**src/rtl/pll_pkg.sv**
```systemverilog
// pll_pkg: shared lock-state encoding and default widths for the PLL lock detector
package pll_pkg;
    typedef enum logic [1:0] {
        IDLE   = 2'd0,
        ACQ    = 2'd1,
        LOCKED = 2'd2,
        SLIP   = 2'd3
    } lock_state_e;
    localparam int ERR_W_DEF   = 32;
    localparam int LOCK_TIME_W = 16;
endpackage

```
**src/rtl/pll_err_mag.sv**
```systemverilog
// pll_err_mag: |err| in ERR_W+1 bits and good/bad classification against the lock tolerances
// Ports: i_err (signed phase error), o_good (|err| <= LOCK_TOL), o_bad (|err| > UNLOCK_TOL)
module pll_err_mag #(
    parameter int ERR_W      = 32,
    parameter int LOCK_TOL   = 4,
    parameter int UNLOCK_TOL = 16
)(
    input  logic signed [ERR_W-1:0] i_err,
    output logic                    o_good,
    output logic                    o_bad
);
    logic [ERR_W:0] w_ext;
    logic [ERR_W:0] w_mag;
    // One extra bit keeps the most negative input from wrapping back to itself
    always_comb begin
        w_ext  = {i_err[ERR_W-1], i_err};
        w_mag  = i_err[ERR_W-1] ? -w_ext : w_ext;
        o_good = w_mag <= (ERR_W+1)'(LOCK_TOL);
        o_bad  = w_mag >  (ERR_W+1)'(UNLOCK_TOL);
    end
endmodule

```
**src/rtl/pll_lock_detect.sv**
```systemverilog
// pll_lock_detect: count-plus-tolerance hysteresis lock detector on the PLL phase error
// Ports: i_refclk clock, i_resetn sync active-low reset, i_restart sync clear to IDLE,
//        i_err_valid/i_err phase-error sample, o_locked lock flag, o_lock_state FSM state,
//        o_lost_lock one-cycle pulse on loss of lock, o_lock_time cycles to first lock
//        (o_lock_time only when PLL_LOCK_TIME_EN is defined)
module pll_lock_detect
    import pll_pkg::*;
#(
    parameter int ERR_W      = ERR_W_DEF,
    parameter int LOCK_TOL   = 4,
    parameter int UNLOCK_TOL = 16,
    parameter int LOCK_CNT   = 16,
    parameter int UNLOCK_CNT = 4
)(
    input  logic                    i_refclk,
    input  logic                    i_resetn,
    input  logic                    i_restart,
    input  logic                    i_err_valid,
    input  logic signed [ERR_W-1:0] i_err,
    output logic                    o_locked,
    output logic [1:0]              o_lock_state,
    output logic                    o_lost_lock
`ifdef PLL_LOCK_TIME_EN
    ,output logic [LOCK_TIME_W-1:0] o_lock_time
`endif
);
    localparam int CNT_MAX = LOCK_CNT > UNLOCK_CNT ? LOCK_CNT : UNLOCK_CNT;
    localparam int CNT_W   = $clog2(CNT_MAX + 1);

    if (UNLOCK_TOL < LOCK_TOL || LOCK_CNT < 1 || UNLOCK_CNT < 1) begin : g_param_chk
        $error("pll_lock_detect: invalid tolerance/count parameters");
    end

    lock_state_e      r_state;
    logic [CNT_W-1:0] r_good;
    logic [CNT_W-1:0] r_bad;
    logic             w_good;
    logic             w_bad;
    logic             w_acq;
    logic [CNT_W-1:0] w_gnext;
    logic [CNT_W-1:0] w_bnext;
    logic             w_to_lock;
    logic             w_unlock;

    pll_err_mag #(
        .ERR_W      (ERR_W),
        .LOCK_TOL   (LOCK_TOL),
        .UNLOCK_TOL (UNLOCK_TOL)
    ) u_mag (
        .i_err  (i_err),
        .o_good (w_good),
        .o_bad  (w_bad)
    );

    // Counters are zero on entry to IDLE, LOCKED and ACQ-after-unlock, so the
    // same increment serves the first sample out of IDLE and the SLIP run.
    always_comb begin
        w_acq     = r_state == IDLE || r_state == ACQ;
        w_gnext   = w_good ? r_good + 1'b1 : '0;
        w_bnext   = r_bad + 1'b1;
        w_to_lock = i_err_valid && w_acq && w_gnext == CNT_W'(LOCK_CNT);
        w_unlock  = i_err_valid && !w_acq && w_bad && w_bnext == CNT_W'(UNLOCK_CNT);
    end

    always_ff @(posedge i_refclk) begin
        if (!i_resetn || i_restart) begin
            r_state     <= IDLE;
            r_good      <= '0;
            r_bad       <= '0;
            o_locked    <= 1'b0;
            o_lost_lock <= 1'b0;
        end else begin
            o_lost_lock <= w_unlock;
            if (i_err_valid) begin
                if (w_acq) begin
                    r_state  <= w_to_lock ? LOCKED : ACQ;
                    r_good   <= w_to_lock ? '0 : w_gnext;
                    o_locked <= w_to_lock;
                end else if (w_bad) begin
                    r_state  <= w_unlock ? ACQ : SLIP;
                    r_bad    <= w_unlock ? '0 : w_bnext;
                    o_locked <= !w_unlock;
                end else begin
                    r_state <= LOCKED;
                    r_bad   <= '0;
                end
            end
        end
    end

    assign o_lock_state = r_state;

`ifdef PLL_LOCK_TIME_EN
    logic r_lt_done;
    // Counts every cycle (valid or not) until the first lock, then freezes for good
    always_ff @(posedge i_refclk) begin
        if (!i_resetn || i_restart) begin
            o_lock_time <= '0;
            r_lt_done   <= 1'b0;
        end else begin
            if (!r_lt_done && o_lock_time != '1)
                o_lock_time <= o_lock_time + 1'b1;
            if (w_to_lock)
                r_lt_done <= 1'b1;
        end
    end
`endif
endmodule

```
**config.mk**
```make
export PLATFORM = ihp-sg13g2
export DESIGN_NAME = pll_lock_detect
export DESIGN_NICKNAME = d
export VERILOG_FILES = /design/src/rtl/pll_pkg.sv /design/src/rtl/pll_err_mag.sv /design/src/rtl/pll_lock_detect.sv
export SDC_FILE = /design/constraint.sdc
export NUM_CORES = 1
export LEC_CHECK = 0
export BUFFER_PORTS_ARGS = -buffer_cell sg13g2_buf_4
export CELL_PAD_IN_SITES_DETAIL_PLACEMENT = 0
export CELL_PAD_IN_SITES_GLOBAL_PLACEMENT = 1
export CORE_MARGIN = 25
export CORE_UTILIZATION = 36
export CTS_CLUSTER_DIAMETER = 50
export CTS_CLUSTER_SIZE = 6
export DETAILED_ROUTE_END_ITERATION = 10
export PLACE_DENSITY_LB_ADDON = 0.08
export SETUP_SLACK_MARGIN = 0.5
export SLEW_MARGIN = 10
export SYNTH_ARGS = -nofsm -noshare
export SYNTH_HDL_FRONTEND = slang
export SYNTH_SLANG_ARGS = --single-unit
export TNS_END_PERCENT = 100
```
**constraint.sdc**
```tcl
create_clock -name i_refclk -period 1.8 [get_ports i_refclk]
set_input_delay 0.27 -clock i_refclk [delete_from_list [all_inputs] [get_ports i_refclk]]
set_output_delay 0.27 -clock i_refclk [all_outputs]
set_load 0.05 [all_outputs]
```
After elaboration in Yosys (flattened, before gate mapping) --
Index checks and enable logic that the tools add are counted.
Word-level totals: register bits after elaboration 14
Cells by class: bitwise gates (word level) 1, order comparisons 2, $add $sub $neg 3, muxes and demuxes 11, reduce and logical (&&, ||, !) cells 15, equal/unequal tests 3
Operators by type and width (count):
- $gt A33 B5 Y1 const B | 1
- $le A33 B3 Y1 const B | 1
- $mux W33 | 1
- $neg A33 Y33 | 1
- $mux W5 | 4
- $add A5 B1 Y5 const B | 2
- $mux W2 | 4
- $reduce_and A2 Y1 | 3
- $eq A5 B3 Y1 const B | 1
- $eq A5 B5 Y1 const B | 1
- $logic_and A1 B1 Y1 | 5
- $logic_not A1 Y1 | 3
- $eq A2 B1 Y1 const B | 1
- $logic_not A2 Y1 | 1
- $logic_or A1 B1 Y1 | 2
- $mux W1 | 2
- $reduce_bool A2 Y1 | 1
- $not A1 Y1 | 1

Longest topological paths before layout --
Gate-level depths: netlist of run 1.
depth in word-level cells 9, gate-level depth with buffers 9

Cells and area by module --
From an unflattened synthesis of run 1, not the netlist that was laid out.
Unflattened totals: cells, all modules 144, area total of the unflattened synthesis 1979.4 um^2
Modules (own cells, without submodules):
- pll_lock_detect | cells each 86, times used 1, sequential area each 685.8 um^2, area an instance 1342.6 um^2
- pll_err_mag | cells each 58, times used 1, sequential area each 0.0 um^2, area an instance 636.8 um^2

Worst setup path before layout of run 1 --
Ideal clock, no wire load.
path kind input to register, start input port i_err[3], end register r_good[4], data required time 1.681 ns, path buffers 0, arrival time 1.817 ns, slack -0.136 ns, cell stages on the path 8, path through nor4_2 > nand4_1 > nor4_1 > mux2_1 > a221oi_1 > nand3b_1 > o21ai_1 > and3_1
On the way: word-level cells in the longest chain between the ends 7
RTL lines:
- from (decl) | RTL line pll_lock_detect.sv:19 | input logic signed [ERR_W-1:0] i_err,
- $neg A33 Y33 | RTL line pll_err_mag.sv:17 | w_mag = i_err[ERR_W-1] ? -w_ext : w_ext;
- $mux W33 (*) | RTL line pll_err_mag.sv:17
- $le A33 B3 Y1 (*) | RTL line pll_err_mag.sv:18 | o_good = w_mag <= (ERR_W+1)'(LOCK_TOL);
- $mux W5 (*) | RTL line pll_lock_detect.sv:59 | w_gnext = w_good ? r_good + 1'b1 : '0;
- $eq A5 B5 Y1 | RTL line pll_lock_detect.sv:61 | w_to_lock = i_err_valid && w_acq && w_gnext == CNT_W'(LOCK_CNT);
- $logic_and A1 B1 Y1 | RTL line pll_lock_detect.sv:61
- $mux W5 (*) | RTL line pll_lock_detect.sv:77 | r_good <= w_to_lock ? '0 : w_gnext;
- to (signal assigned) | RTL line pll_lock_detect.sv:77
- to (decl) | RTL line pll_lock_detect.sv:35 | logic [CNT_W-1:0] r_good;
Every way passes the cells marked *; elsewhere a longest branch is shown, timed or not. A chain may end at the register's enable or synchronous reset.

Final worst setup path of run 1 --
start input port i_err[9], end register o_locked
On the way: word-level cells in the longest chain between the ends 8, elaborated cells between the ends (all ways) 14, those cells by class add/sub: 1; order compare: 2; eq/ne: 1; mux: 4; reduce/logical: 6
RTL lines:
- $neg A33 Y33 | RTL line pll_err_mag.sv:17
- $mux W33 (*) | RTL line pll_err_mag.sv:17
- branches (longest 6 deep; another with $le A33 B3 Y1)
- to (signal assigned) | RTL line pll_lock_detect.sv:78 | o_locked <= w_to_lock;
- to (signal assigned) | RTL line pll_lock_detect.sv:82 | o_locked <= !w_unlock;
- to (decl) | RTL line pll_lock_detect.sv:20 | output logic o_locked,
Mark *: on every way between the ends. The select of a mux whose other input is x is not followed.

==> results of run 1 <==
timing repair:
item / CTS / global route
resized for setup: 10 / 9
pin swaps: 7 / 12
endpoints found under the setup margin: 14 / 14
setup buffers: 4 / 3
flip-flops by register name, summed over array words and instances (netlist names):
signal        cells
o_lost_lock       1
o_locked          1
r_good            5
o_lock_state      2
r_bad             5
stage by stage:
step | hold WS (ns) | utilization (%) | setup TNS (ns)
floorplan | 0.2564 | - | -0.3441
global placement | 0.2659 | 52.64 | -0.1583
detailed placement | 0.2784 | 52.64 | -0.8186
CTS | 0.3042 | 55.40 | 0
global route | 0.3192 | 57.02 | 0
finish | 0.3023 | 57.02 | 0
power breakdown:
group,internal (uW),switching (uW)
registers,421,0.444
clock network,61.6,66.0
logic,70.8,58.7
total,553,125
critical path: stages:
cell	delay, ns
buf_16	0.06
nor4_2	0.18
nand4_1	0.20
nor4_2	0.14
mux2_1	0.19
a221oi_1	0.16
buf_2	0.14
nand3_1	0.09
and2_1	0.10
a221oi_1	0.13
synthesized netlist by cell type (3+ instances only):
master    count
a21o_1        3
a21oi_1      14
a221oi_1      5
and2_1        9
dfrbpq_1     14
inv_1        11
mux2_1        3
nand2_1      13
nand2b_1      4
nand3_1       9
nand3b_1      4
nand4_1      12
nor2_1       11
nor2b_1       7
nor3_1       13
nor4_1        6
nor4_2        4
o21ai_1      11
routing by layer:
| metal | vias to the layer above | GRT usage (%) |
|---|---|---|
| Metal1 | 813 | - |
| Metal2 | 693 | 12.21 |
| Metal3 | 41 | 8.488 |
| Metal4 | 0 | 0.05705 |
| Metal5 | - | 0 |
area by class of cell:
type	count	share of cell area, %
flip-flops and latches	14	20.33
tie cells	14	3.012
inverters	12	1.990
multi-input cells	142	45.51
clock buffers	3	1.291
repair buffers	73	27.86
worst max-delay path by stage:
stage          startpoint        end  slack, ns  depth (start not counted)
4_1_cts         i_err[10]   o_locked       0.16                         10
3_3_place_gp     i_err[4]   o_locked      -0.05                         10
6_report         i_err[9]   o_locked       0.16                         10
3_5_place_dp     i_err[4]   o_locked      -0.13                         10
5_1_grt          i_err[9]   r_bad[4]       0.04                         14
2_1_floorplan    i_err[3]  r_good[4]      -0.10                          8
cell families after synthesis:
logic type / synth area share, %
other: 0.3218
buffers and inverters: 3.942
and+or+nand+nor: 46.82
AOI/OAI and AO/OA: 16.09
DFF: 30.41
muxes: 2.414
==> out/qor.yml, run 1 <==
core_um2: 5915
yosys_most_used_dff: "dfrbpq_1"
synth_area_um2: 2255
grt_pass1_wl_um: 9554
report.final.slew_viol_count: 0
end_kind: "register"
crit_required_ns: 1.84
fillers: 340
grt_use_total_pct: 5.081
setup_violations: 0
num_antenna_cells: 0
postCtsHoldBufs: 0
hold_path_startpoint: "r_good[4]"
clockRootBuffer: "buf_4"
worst_ep_arrival_time_ns: 1.68
avgSynthCellArea_um2: 13.19
metal3_wirelength_um: 2865
row_count: 20
r2r_end: "o_locked"
cts.htree.levels: 1
drc_errors: 0
antenna_found_initial: 0
yosysTopAreaCell: "dfrbpq_1"
ios: 40
die_y_um: 129.2
ant_nets: 0
slew_headroom_pct: 89.31
drv_fanout: 0
fmax_mhz: 610.8
clock_skew_ns: 0.002374
critPathKind: "primary input to register"
dp_hpwl_um: 4797
cts_buffers: 3
wl_per_cell_um: 23.17
startpoint_type: "primary input"
numPlacedInstances: 248
yosys_warnings: 1
metal2_length_um: 2943
hold_path_class: "register to register"
synthCells: 171
fp.dieW_um: 129.2
synth_top_area_share_pct: 30.41
taps: 0
leakage_uw: 0.1781
worstMarginPinSlew_ns: 0.2680
grt_pass1_vias: 1600
path_max_fanout: 4
final_common_cell: "buf_4"
port_buffers: 39
total_power_uw: 678.2
clkSinkCount: 14
routabilityCongestion: 0.5616
gr-total-overflow: 0
regToRegSetupSlack_ns: 0.69
fin_cells: 258
start_util_pct: 38.13
grt_start_max_net_pins: 9
outcome: "finished, final reports clean"
holdPathEnd: "r_good[4]"
hold_viol: 0
first_iter_violations: 69
dr_wl_metal4_um: 168
min_period_ns: 1.637
area_growth_pct: 49.56
drt_first_pass_iters: 4
r2r-start: "r_good[1]"
clkTransAtPathRegs_ns: 0.05
regArea_um2: 685.8
dpl_cell_area_um2: 3114
design_area_um2: 3373
whs_path_depth: 1
rsz0062_at_grt: "true"
multi_input_area_um2: 1535
synth_area_leaders: "dfrbpq_1 30%, nand4_1 5.8%, a21oi_1 5.6%, nor3_1 5.2%, o21ai_1 4.4%"
ir_drop_v: 0.002692
fin_nets: 296
cap_violations: 0
ys_ff_latch: 14
clock_latency_ns: 0.18
synth.distinct_cells: 33
drive_gt1_share_pct: 26.36
dp_slack_ns: -0.1289
reg2reg_depth: 7
ys_seq_area_share_pct: 30.41
clockBufferDepth: 2
top_layer_used: "Metal4"
dieArea_um2: 16680
avgViaCountPerCell: 5.996
routed-via-count: 1547
cts_tree: "done"
totalWireLength_um: 5977
fin_crit_sh_pct: 90.95
power_density_nw_per_um2: 201.1
final_cell_mix: "39 x buf_4, 27 x buf_1, 14 x dfrbpq_1, 14 x tiehi, 13 x nand2_1"
fin_ws_ns: 0.1629
(Power assumes the default switching activity.)
==> run 2: changes to the inputs <==
--- a/config.mk
+++ b/config.mk
@@ -14,7 +14,7 @@
 export CTS_CLUSTER_SIZE = 6
 export DETAILED_ROUTE_END_ITERATION = 10
 export PLACE_DENSITY_LB_ADDON = 0.08
-export SETUP_SLACK_MARGIN = 0.5
+export SETUP_SLACK_MARGIN = 0.1
 export SLEW_MARGIN = 10
 export SYNTH_ARGS = -nofsm -noshare
 export SYNTH_HDL_FRONTEND = slang
==> run 2 against run 1 <==
  * Global-route usage down 0.16 points
  * Largest power group unchanged
  * Sequential share of layout area up 0.64 points
  * Flip-flop and latch count unchanged
  * Power down 1.1%
  * Final cell count down 1.9%
  * Critical path depth up 1
  * Routed wire length down 2.7%
==> out/qor.yml, run 2 (same netlist as run 1, synthesis figures left out) <==
port_buffers: 39  # unchanged
dr_wl_metal4_um: 90  # was 168 um
power_density_nw_per_um2: 205.2  # was 201.1 nW/um2
ir_drop_v: 0.002166  # was 0.002692 V
drv_fanout: 0  # unchanged
avgViaCountPerCell: 6.040  # was 5.996
path_max_fanout: 4  # unchanged
core_um2: 5915  # unchanged
fillers: 336  # was 340
antenna_found_initial: 0  # unchanged
routabilityCongestion: 0.5616  # unchanged
fin_nets: 291  # was 296
multi_input_area_um2: 1524  # was 1535 um2
p_switching_uw: 122.3  # was 125.1 uW
dieArea_um2: 16680  # unchanged
rsz0062_at_grt: "true"  # unchanged
area_growth_pct: 44.97  # was 49.56%
fin_cells: 253  # was 258
postCtsHoldBufs: 0  # unchanged
drc_errors: 0  # unchanged
dp_hpwl_um: 4797  # unchanged
routed-via-count: 1528  # was 1,547
drt_first_pass_iters: 4  # unchanged
metal2_length_um: 2833  # was 2943 um
cp_cell_sequence: "buf_8, nor4_2, nand4_1, buf_2, nor4_2, mux2_1, a221oi_1, buf_2, nand3_1, and2_1, a221oi_1"  # was buf_16, nor4_2, nand4_1, nor4_2, mux2_1, a221oi_1, buf_2, nand3_1, and2_1, a221oi_1
crit_slowest_cell: "mux2_1"  # was nand4_1
setup_tns_ns: 0  # unchanged
row_count: 20  # unchanged
cts.htree.levels: 1  # unchanged
fp.dieW_um: 129.2  # unchanged
seqPwrFrac_pct: 62.8  # was 62.1%
cts_buffers: 3  # unchanged
clkTransAtPathRegs_ns: 0.05  # about the same
clock_skew_ns: 0.003566  # was 0.002374 ns
grt_pass1_vias: 1581  # was 1,600
end_kind: "register"  # unchanged
crit_family: "simple AND/OR/NAND/NOR gates"  # unchanged
clockBufferDepth: 2  # unchanged
pwr-share-comb_pct: 18.4  # was 19.1%
grt_use_total_pct: 4.920  # was 5.081%
crit_required_ns: 1.84  # about the same
clockRootBuffer: "buf_4"  # unchanged
leakage_uw: 0.1837  # was 0.1781 uW
first_iter_violations: 86  # was 69
wl_per_cell_um: 22.99  # was 23.17 um
outcome: "finished, final reports clean"  # unchanged
final_core_util_pct: 55.28  # was 57.02%
startpoint_type: "primary input"  # unchanged
cp_slowest_stage_delay_ns: 0.19  # was 0.20 ns
numPlacedInstances: 248  # unchanged
path_buf_inv: 3  # was 2
grt_pass1_wl_um: 9288  # was 9554 um
die_y_um: 129.2  # unchanged
ios: 40  # unchanged
p_clk_share_pct: 18.8  # about the same
clock_latency_ns: 0.18  # about the same
worstMarginPinSlew_ns: 0.2587  # was 0.2680 ns
grt_start_max_net_pins: 9  # unchanged
p_int_uw: 548.4  # was 553.0 uW
final_common_cell: "buf_4"  # unchanged
cts_tree: "done"  # unchanged
regArea_um2: 685.8  # unchanged
cap_violations: 0  # unchanged
hold_slack_ns: 0.2903  # was 0.3023 ns
ant_nets: 0  # unchanged
slew_headroom_pct: 89.68  # was 89.31%
final_cell_mix: "39 x buf_4, 25 x buf_1, 14 x dfrbpq_1, 14 x tiehi, 13 x nand2_1"  # was 39 x buf_4, 27 x buf_1, 14 x dfrbpq_1, 14 x tiehi, 13 x nand2_1
setup_violations: 0  # unchanged
clkSinkCount: 14  # unchanged
taps: 0  # unchanged
report.final.slew_viol_count: 0  # unchanged
start_util_pct: 38.13  # unchanged
critPathKind: "primary input to register"  # unchanged
min_period_ns: 1.650  # was 1.637 ns
worst_ep_arrival_time_ns: 1.69  # was 1.68 ns
hold_path_class: "register to register"  # unchanged
fin_crit_sh_pct: 91.69  # was 90.95%
gr-total-overflow: 0  # unchanged
totalWireLength_um: 5817  # was 5977 um
drive_gt1_share_pct: 24.90  # was 26.36%
metal3_wirelength_um: 2893  # was 2865 um
hold_viol: 0  # unchanged
fmax_mhz: 605.9  # was 610.8 MHz
num_antenna_cells: 0  # unchanged
switching_share_pct: 18.23  # was 18.44%
## run 2: cell types whose count changed in the layout (fill, tap and decap cells not counted), sizes merged
cell / before / now
buf: 76 / 71
## run 2: power by group through the flow
| stage | registers [uW] | clock network, uW | logic (uW) |
|---|---|---|---|
| 2_1_floorplan | 430 | 0 | 39.8 |
| 3_3_place_gp | 427 | 0 | 111 |
| 3_5_place_dp | 427 | 0 | 113 |
| 4_1_cts | 421 | 134 | 114 |
| 5_1_grt | 420 | 143 | 135 |
| 6_report | 421 | 126 | 124 |
## run 2: worst paths after layout
| kind | start | endpoint | slack, ns | cells after the start |
|---|---|---|---|---|
| worst max-delay path | i_err[10] | o_locked | 0.15 | 11 |
| worst min-delay path | r_good[4] | r_good[4] | 0.29 | 1 |
| worst max register to register | r_good[0] | o_locked | 0.69 | 7 |
| worst min register to register | r_good[4] | r_good[4] | 0.29 | 1 |
## run 2: final cells by class
cell class	count	share of cell area [%]
Inverter	12	2.053
Tie cell	14	3.108
Multi-Input combinational cell	142	46.61
Sequential cell	14	20.98
Clock buffer	3	1.332
Timing Repair Buffer	68	25.92
## run 2: through the flow
step                      power, uW  setup slack (ns)  instance area, um2
after floorplan               469.5           -0.1031                2366
after global placement        538.6          -0.05442                3114
after detailed placement      540.7           -0.1289                3114
after CTS                     668.4            0.1006                3159
after global routing          698.3           0.02851                3270
final                         670.9            0.1495                3270
## run 2: repair_timing
action | CTS | global route
endpoints found under the setup margin | 1 | 14
setup buffers | 0 | 2
resized for setup | 1 | 10
pin swaps | 1 | 9
## run 2: metal layers
metal,track usage [%],up-vias,share of wire [%]
Metal5,0,-,0
Metal4,0.05705,0,1.5
Metal3,8.379,28,50
Metal2,11.61,696,49
Metal1,-,804,-
## run 2: worst reg2reg max path: stages (launching register included)
cell	delay, ns
dfrbpq_1	0.25
nand4_1	0.11
inv_1	0.07
nand3b_1	0.10
o21ai_1	0.10
nand3_1	0.11
and2_1	0.10
a221oi_1	0.13
==> run 3: changes to the inputs <==
--- a/config.mk
+++ b/config.mk
@@ -9,7 +9,7 @@
 export CELL_PAD_IN_SITES_DETAIL_PLACEMENT = 0
 export CELL_PAD_IN_SITES_GLOBAL_PLACEMENT = 1
 export CORE_MARGIN = 25
-export CORE_UTILIZATION = 36
+export CORE_UTILIZATION = 35
 export CTS_CLUSTER_DIAMETER = 50
 export CTS_CLUSTER_SIZE = 6
 export DETAILED_ROUTE_END_ITERATION = 10
@@ -18,5 +18,6 @@
 export SLEW_MARGIN = 10
 export SYNTH_ARGS = -nofsm -noshare
 export SYNTH_HDL_FRONTEND = slang
+export SYNTH_HIERARCHICAL = 1
 export SYNTH_SLANG_ARGS = --single-unit
 export TNS_END_PERCENT = 100
==> run 3 against run 2 <==
  * Power shrank 3.1%
  * Global-route usage shrank 0.58 points
  * Fmax shrank 7.0%
  * Synthesized area shrank 12%
  * Synthesized cell count shrank 16%
  * Highest routed layer unchanged
  * Non-clock buffer count shrank 1
  * Flip-flop and latch count is the same
  * Critical endpoint is now r_bad[3]
  * Cell area shrank 9.0%
  * Critical path type unchanged
  * Register-to-register slack gained 0.13 ns
  * Largest cell class unchanged
  * Clock skew is essentially flat
  * Routed wire length shrank 14%
==> out/qor.yml, run 3 <==
outcome: "finished, final reports clean"  # unchanged
startpoint_type: "primary input"  # unchanged
fp.dieW_um: 125.2  # was 129.2 um
hold_path_class: "register to register"  # unchanged
start_util_pct: 37.05  # was 38.13%
antenna_found_initial: 0  # unchanged
fmax_mhz: 563.4  # was 605.9 MHz
grt_start_max_net_pins: 9  # unchanged
clkSinkCount: 14  # unchanged
rsz0062_at_grt: "true"  # unchanged
min_period_ns: 1.775  # was 1.650 ns
synthCells: 144  # was 171
dr_wl_metal4_um: 34  # was 90 um
dp_hpwl_um: 4170  # was 4797 um
avgViaCountPerCell: 5.520  # was 6.040
grt_pass1_wl_um: 7862  # was 9288 um
cts.htree.levels: 1  # unchanged
yosys_warnings: 4  # was 1
taps: 0  # unchanged
postCtsHoldBufs: 0  # unchanged
clkTransAtPathRegs_ns: 0.05  # about the same
core_um2: 5343  # was 5915 um2
ys_ff_latch: 14  # unchanged
post-synth-top-count-cell: "a21oi_1"
clockBufferDepth: 2  # unchanged
port_buffers: 39  # unchanged
setup_tns_ns: 0  # unchanged
report.final.slew_viol_count: 0  # unchanged
synth_top_area_share_pct: 34.65  # was 30.41%
grt_use_total_pct: 4.339  # was 4.920%
crit_slowest_cell: "or4_1"  # was mux2_1
yosys_most_used_dff: "dfrbpq_1"  # unchanged
grt_pass1_vias: 1268  # was 1,581
yosysTopAreaCell: "dfrbpq_1"  # unchanged
synthXorXnorAreaFrac_pct: 0.7333  # was 0%
routabilityCongestion: 0.5557  # was 0.5616
setup_violations: 0  # unchanged
r2r_end: "o_locked"  # unchanged
crit_required_ns: 1.85  # was 1.84 ns
avgSynthCellArea_um2: 13.75  # was 13.19 um2
first_iter_violations: 52  # was 86
clock_latency_ns: 0.18  # about the same
ant_nets: 0  # unchanged
cp_slowest_stage_delay_ns: 0.24  # was 0.19 ns
num_antenna_cells: 0  # unchanged
wl_per_cell_um: 22.25  # was 22.99 um
crit_path_end: "r_bad[3]"  # was o_locked
crit_cells: 14  # was 11
worst_ep_arrival_time_ns: 1.83  # was 1.69 ns
synth_area_um2: 1980  # was 2255 um2
cap_violations: 0  # unchanged
synth_comb_area_leader: "simple AND/OR/NAND/NOR gates"  # unchanged
path_max_fanout: 6  # was 4
cts_buffers: 3  # unchanged
leakage_uw: 0.1638  # was 0.1837 uW
totalWireLength_um: 5006  # was 5817 um
drv_fanout: 0  # unchanged
ys_seq_area_share_pct: 34.65  # was 30.41%
clock_skew_ns: 0.003684  # was 0.003566 ns
synth_area_leaders: "dfrbpq_1 35%, a21oi_1 6.9%, nor2_1 5.1%, o21ai_1 4.1%, a21o_1 3.8%"  # was dfrbpq_1 30%, nand4_1 5.8%, a21oi_1 5.6%, nor3_1 5.2%, o21ai_1 4.4%
crit_family: "simple AND/OR/NAND/NOR gates"  # unchanged
final_common_cell: "buf_4"  # unchanged
cp_cell_sequence: "buf_16, or3_2, or4_1, buf_1, buf_1, or3_2, a221oi_1, nor4_2, nand3_1, nand3_1, buf_4, nor3_2, a21oi_1, nor2_1"  # was buf_8, nor4_2, nand4_1, buf_2, nor4_2, mux2_1, a221oi_1, buf_2, nand3_1, and2_1, a221oi_1
reg2reg_depth: 4  # was 7
multi_input_area_um2: 1252  # was 1524 um2
drt_first_pass_iters: 4  # unchanged
clockRootBuffer: "buf_4"  # unchanged
cts_tree: "done"  # unchanged
ios: 40  # unchanged
worstMarginPinSlew_ns: 0.1875  # was 0.2587 ns
hold_viol: 0  # unchanged
gr-total-overflow: 0  # unchanged
regArea_um2: 685.8  # unchanged
fillers: 313  # was 336
critPathKind: "primary input to register"  # unchanged
r2r-start: "r_good[0]"  # unchanged
final_core_util_pct: 55.65  # was 55.28%
regToRegSetupSlack_ns: 0.82  # was 0.69 ns
area_growth_pct: 50.23  # was 44.97%
path_buf_inv: 4  # was 3
slew_headroom_pct: 92.52  # was 89.68%
metal3_wirelength_um: 2269  # was 2893 um
synth_common_cells: "15 x a21oi_1, 14 x dfrbpq_1, 14 x nor2_1"  # was 14 x a21oi_1, 14 x dfrbpq_1, 13 x nand2_1, 13 x nor3_1, 12 x nand4_1
routed-via-count: 1242  # was 1,528
fin_crit_sh_pct: 98.61  # was 91.69%
fin_nets: 263  # was 291
yosys.area_share.simple_pct: 41.43  # was 46.82%
dieArea_um2: 15680  # was 16,680 um2
synth_compound_area_share_pct: 18.15  # was 16.09%
power_density_nw_per_um2: 218.5  # was 205.2 nW/um2
muxShareOfSynthArea_pct: 0.9166  # was 2.414%
end_kind: "register"  # unchanged
synth.distinct_cells: 31  # was 33
metal2_length_um: 2702  # was 2833 um
ir_drop_v: 0.001531  # was 0.002166 V
drive_gt1_share_pct: 27.56  # was 24.90%
final_cell_mix: "42 x buf_4, 26 x buf_1, 15 x a21oi_1, 14 x dfrbpq_1, 14 x tiehi"  # was 39 x buf_4, 25 x buf_1, 14 x dfrbpq_1, 14 x tiehi, 13 x nand2_1
crit_start: "i_err[2]"  # was i_err[10]
drc_errors: 0  # unchanged
die_y_um: 125.2  # was 129.2 um
total_power_uw: 649.8  # was 670.9 uW
row_count: 19  # was 20
==> run 3: logic make-up after synthesis <==
family / Yosys count
AOI/OAI and AO/OA: 35
other: 1
and+or+nand+nor: 82
DFF: 14
muxes: 1
buffers and inverters: 10
xor gates and xnor gates: 1
==> run 3: report_power, final <==
group	total, uW	switching [uW]	internal, uW
Sequential	421	0.583	420
Combinational	100	39.7	60.7
Clock	128	66.6	61.7
==> run 3: stage by stage <==
step | cell area (um2) | hold WS, ns | std cells | setup WS [ns]
3_3_place_gp | 2811 | 0.2753 | 218 | -0.09085
6_report | 2974 | 0.2939 | 225 | 0.02503
4_1_cts | 2907 | 0.2950 | 224 | 0.03775
3_5_place_dp | 2811 | 0.2781 | 218 | -0.1650
5_1_grt | 2974 | 0.3114 | 225 | -0.06917
2_1_floorplan | 2087 | 0.2646 | 157 | -0.009059
==> run 3: area by class of cell <==
type / instances / area share [%]
Sequential cell: 14 / 23.06
Timing Repair Buffer: 67 / 28.43
Tie cell: 14 / 3.417
Multi-Input combinational cell: 119 / 42.10
Clock buffer: 3 / 1.464
Inverter: 8 / 1.525
==> run 3: worst min path at each step <==
stage | start | to | slack [ns] | depth (start not counted)
final | r_good[4] | r_good[4] | 0.29 | 2
after global routing | r_good[4] | r_good[4] | 0.31 | 2
after CTS | r_good[4] | r_good[4] | 0.29 | 2
after detailed placement | r_good[4] | r_good[4] | 0.28 | 2
after global placement | r_good[4] | r_good[4] | 0.28 | 2
after floorplan | r_good[4] | r_good[4] | 0.26 | 2
==> run 3: layer usage <==
metal / vias to the layer above / share of wire (%) / track usage (%)
Metal1: 689 / - / -
Metal2: 539 / 54 / 10.44
Metal3: 14 / 45 / 7.266
Metal4: 0 / 0.68 / 0
Metal5: - / 0 / 0
==> run 3: timing repair <==
| action | 4_1_cts | 5_1_grt |
|---|---|---|
| pin swaps | 9 | 6 |
| gates resized for setup | 2 | 6 |
| setup buffers | 3 | 1 |
| endpoints found under the setup margin | 11 | 14 |
==> run 3: worst min-delay path, cell delays in order, from the launching register on <==
cell and delay, ns:
dfrbpq_1 0.19, inv_1 0.03, nor3_1 0.04
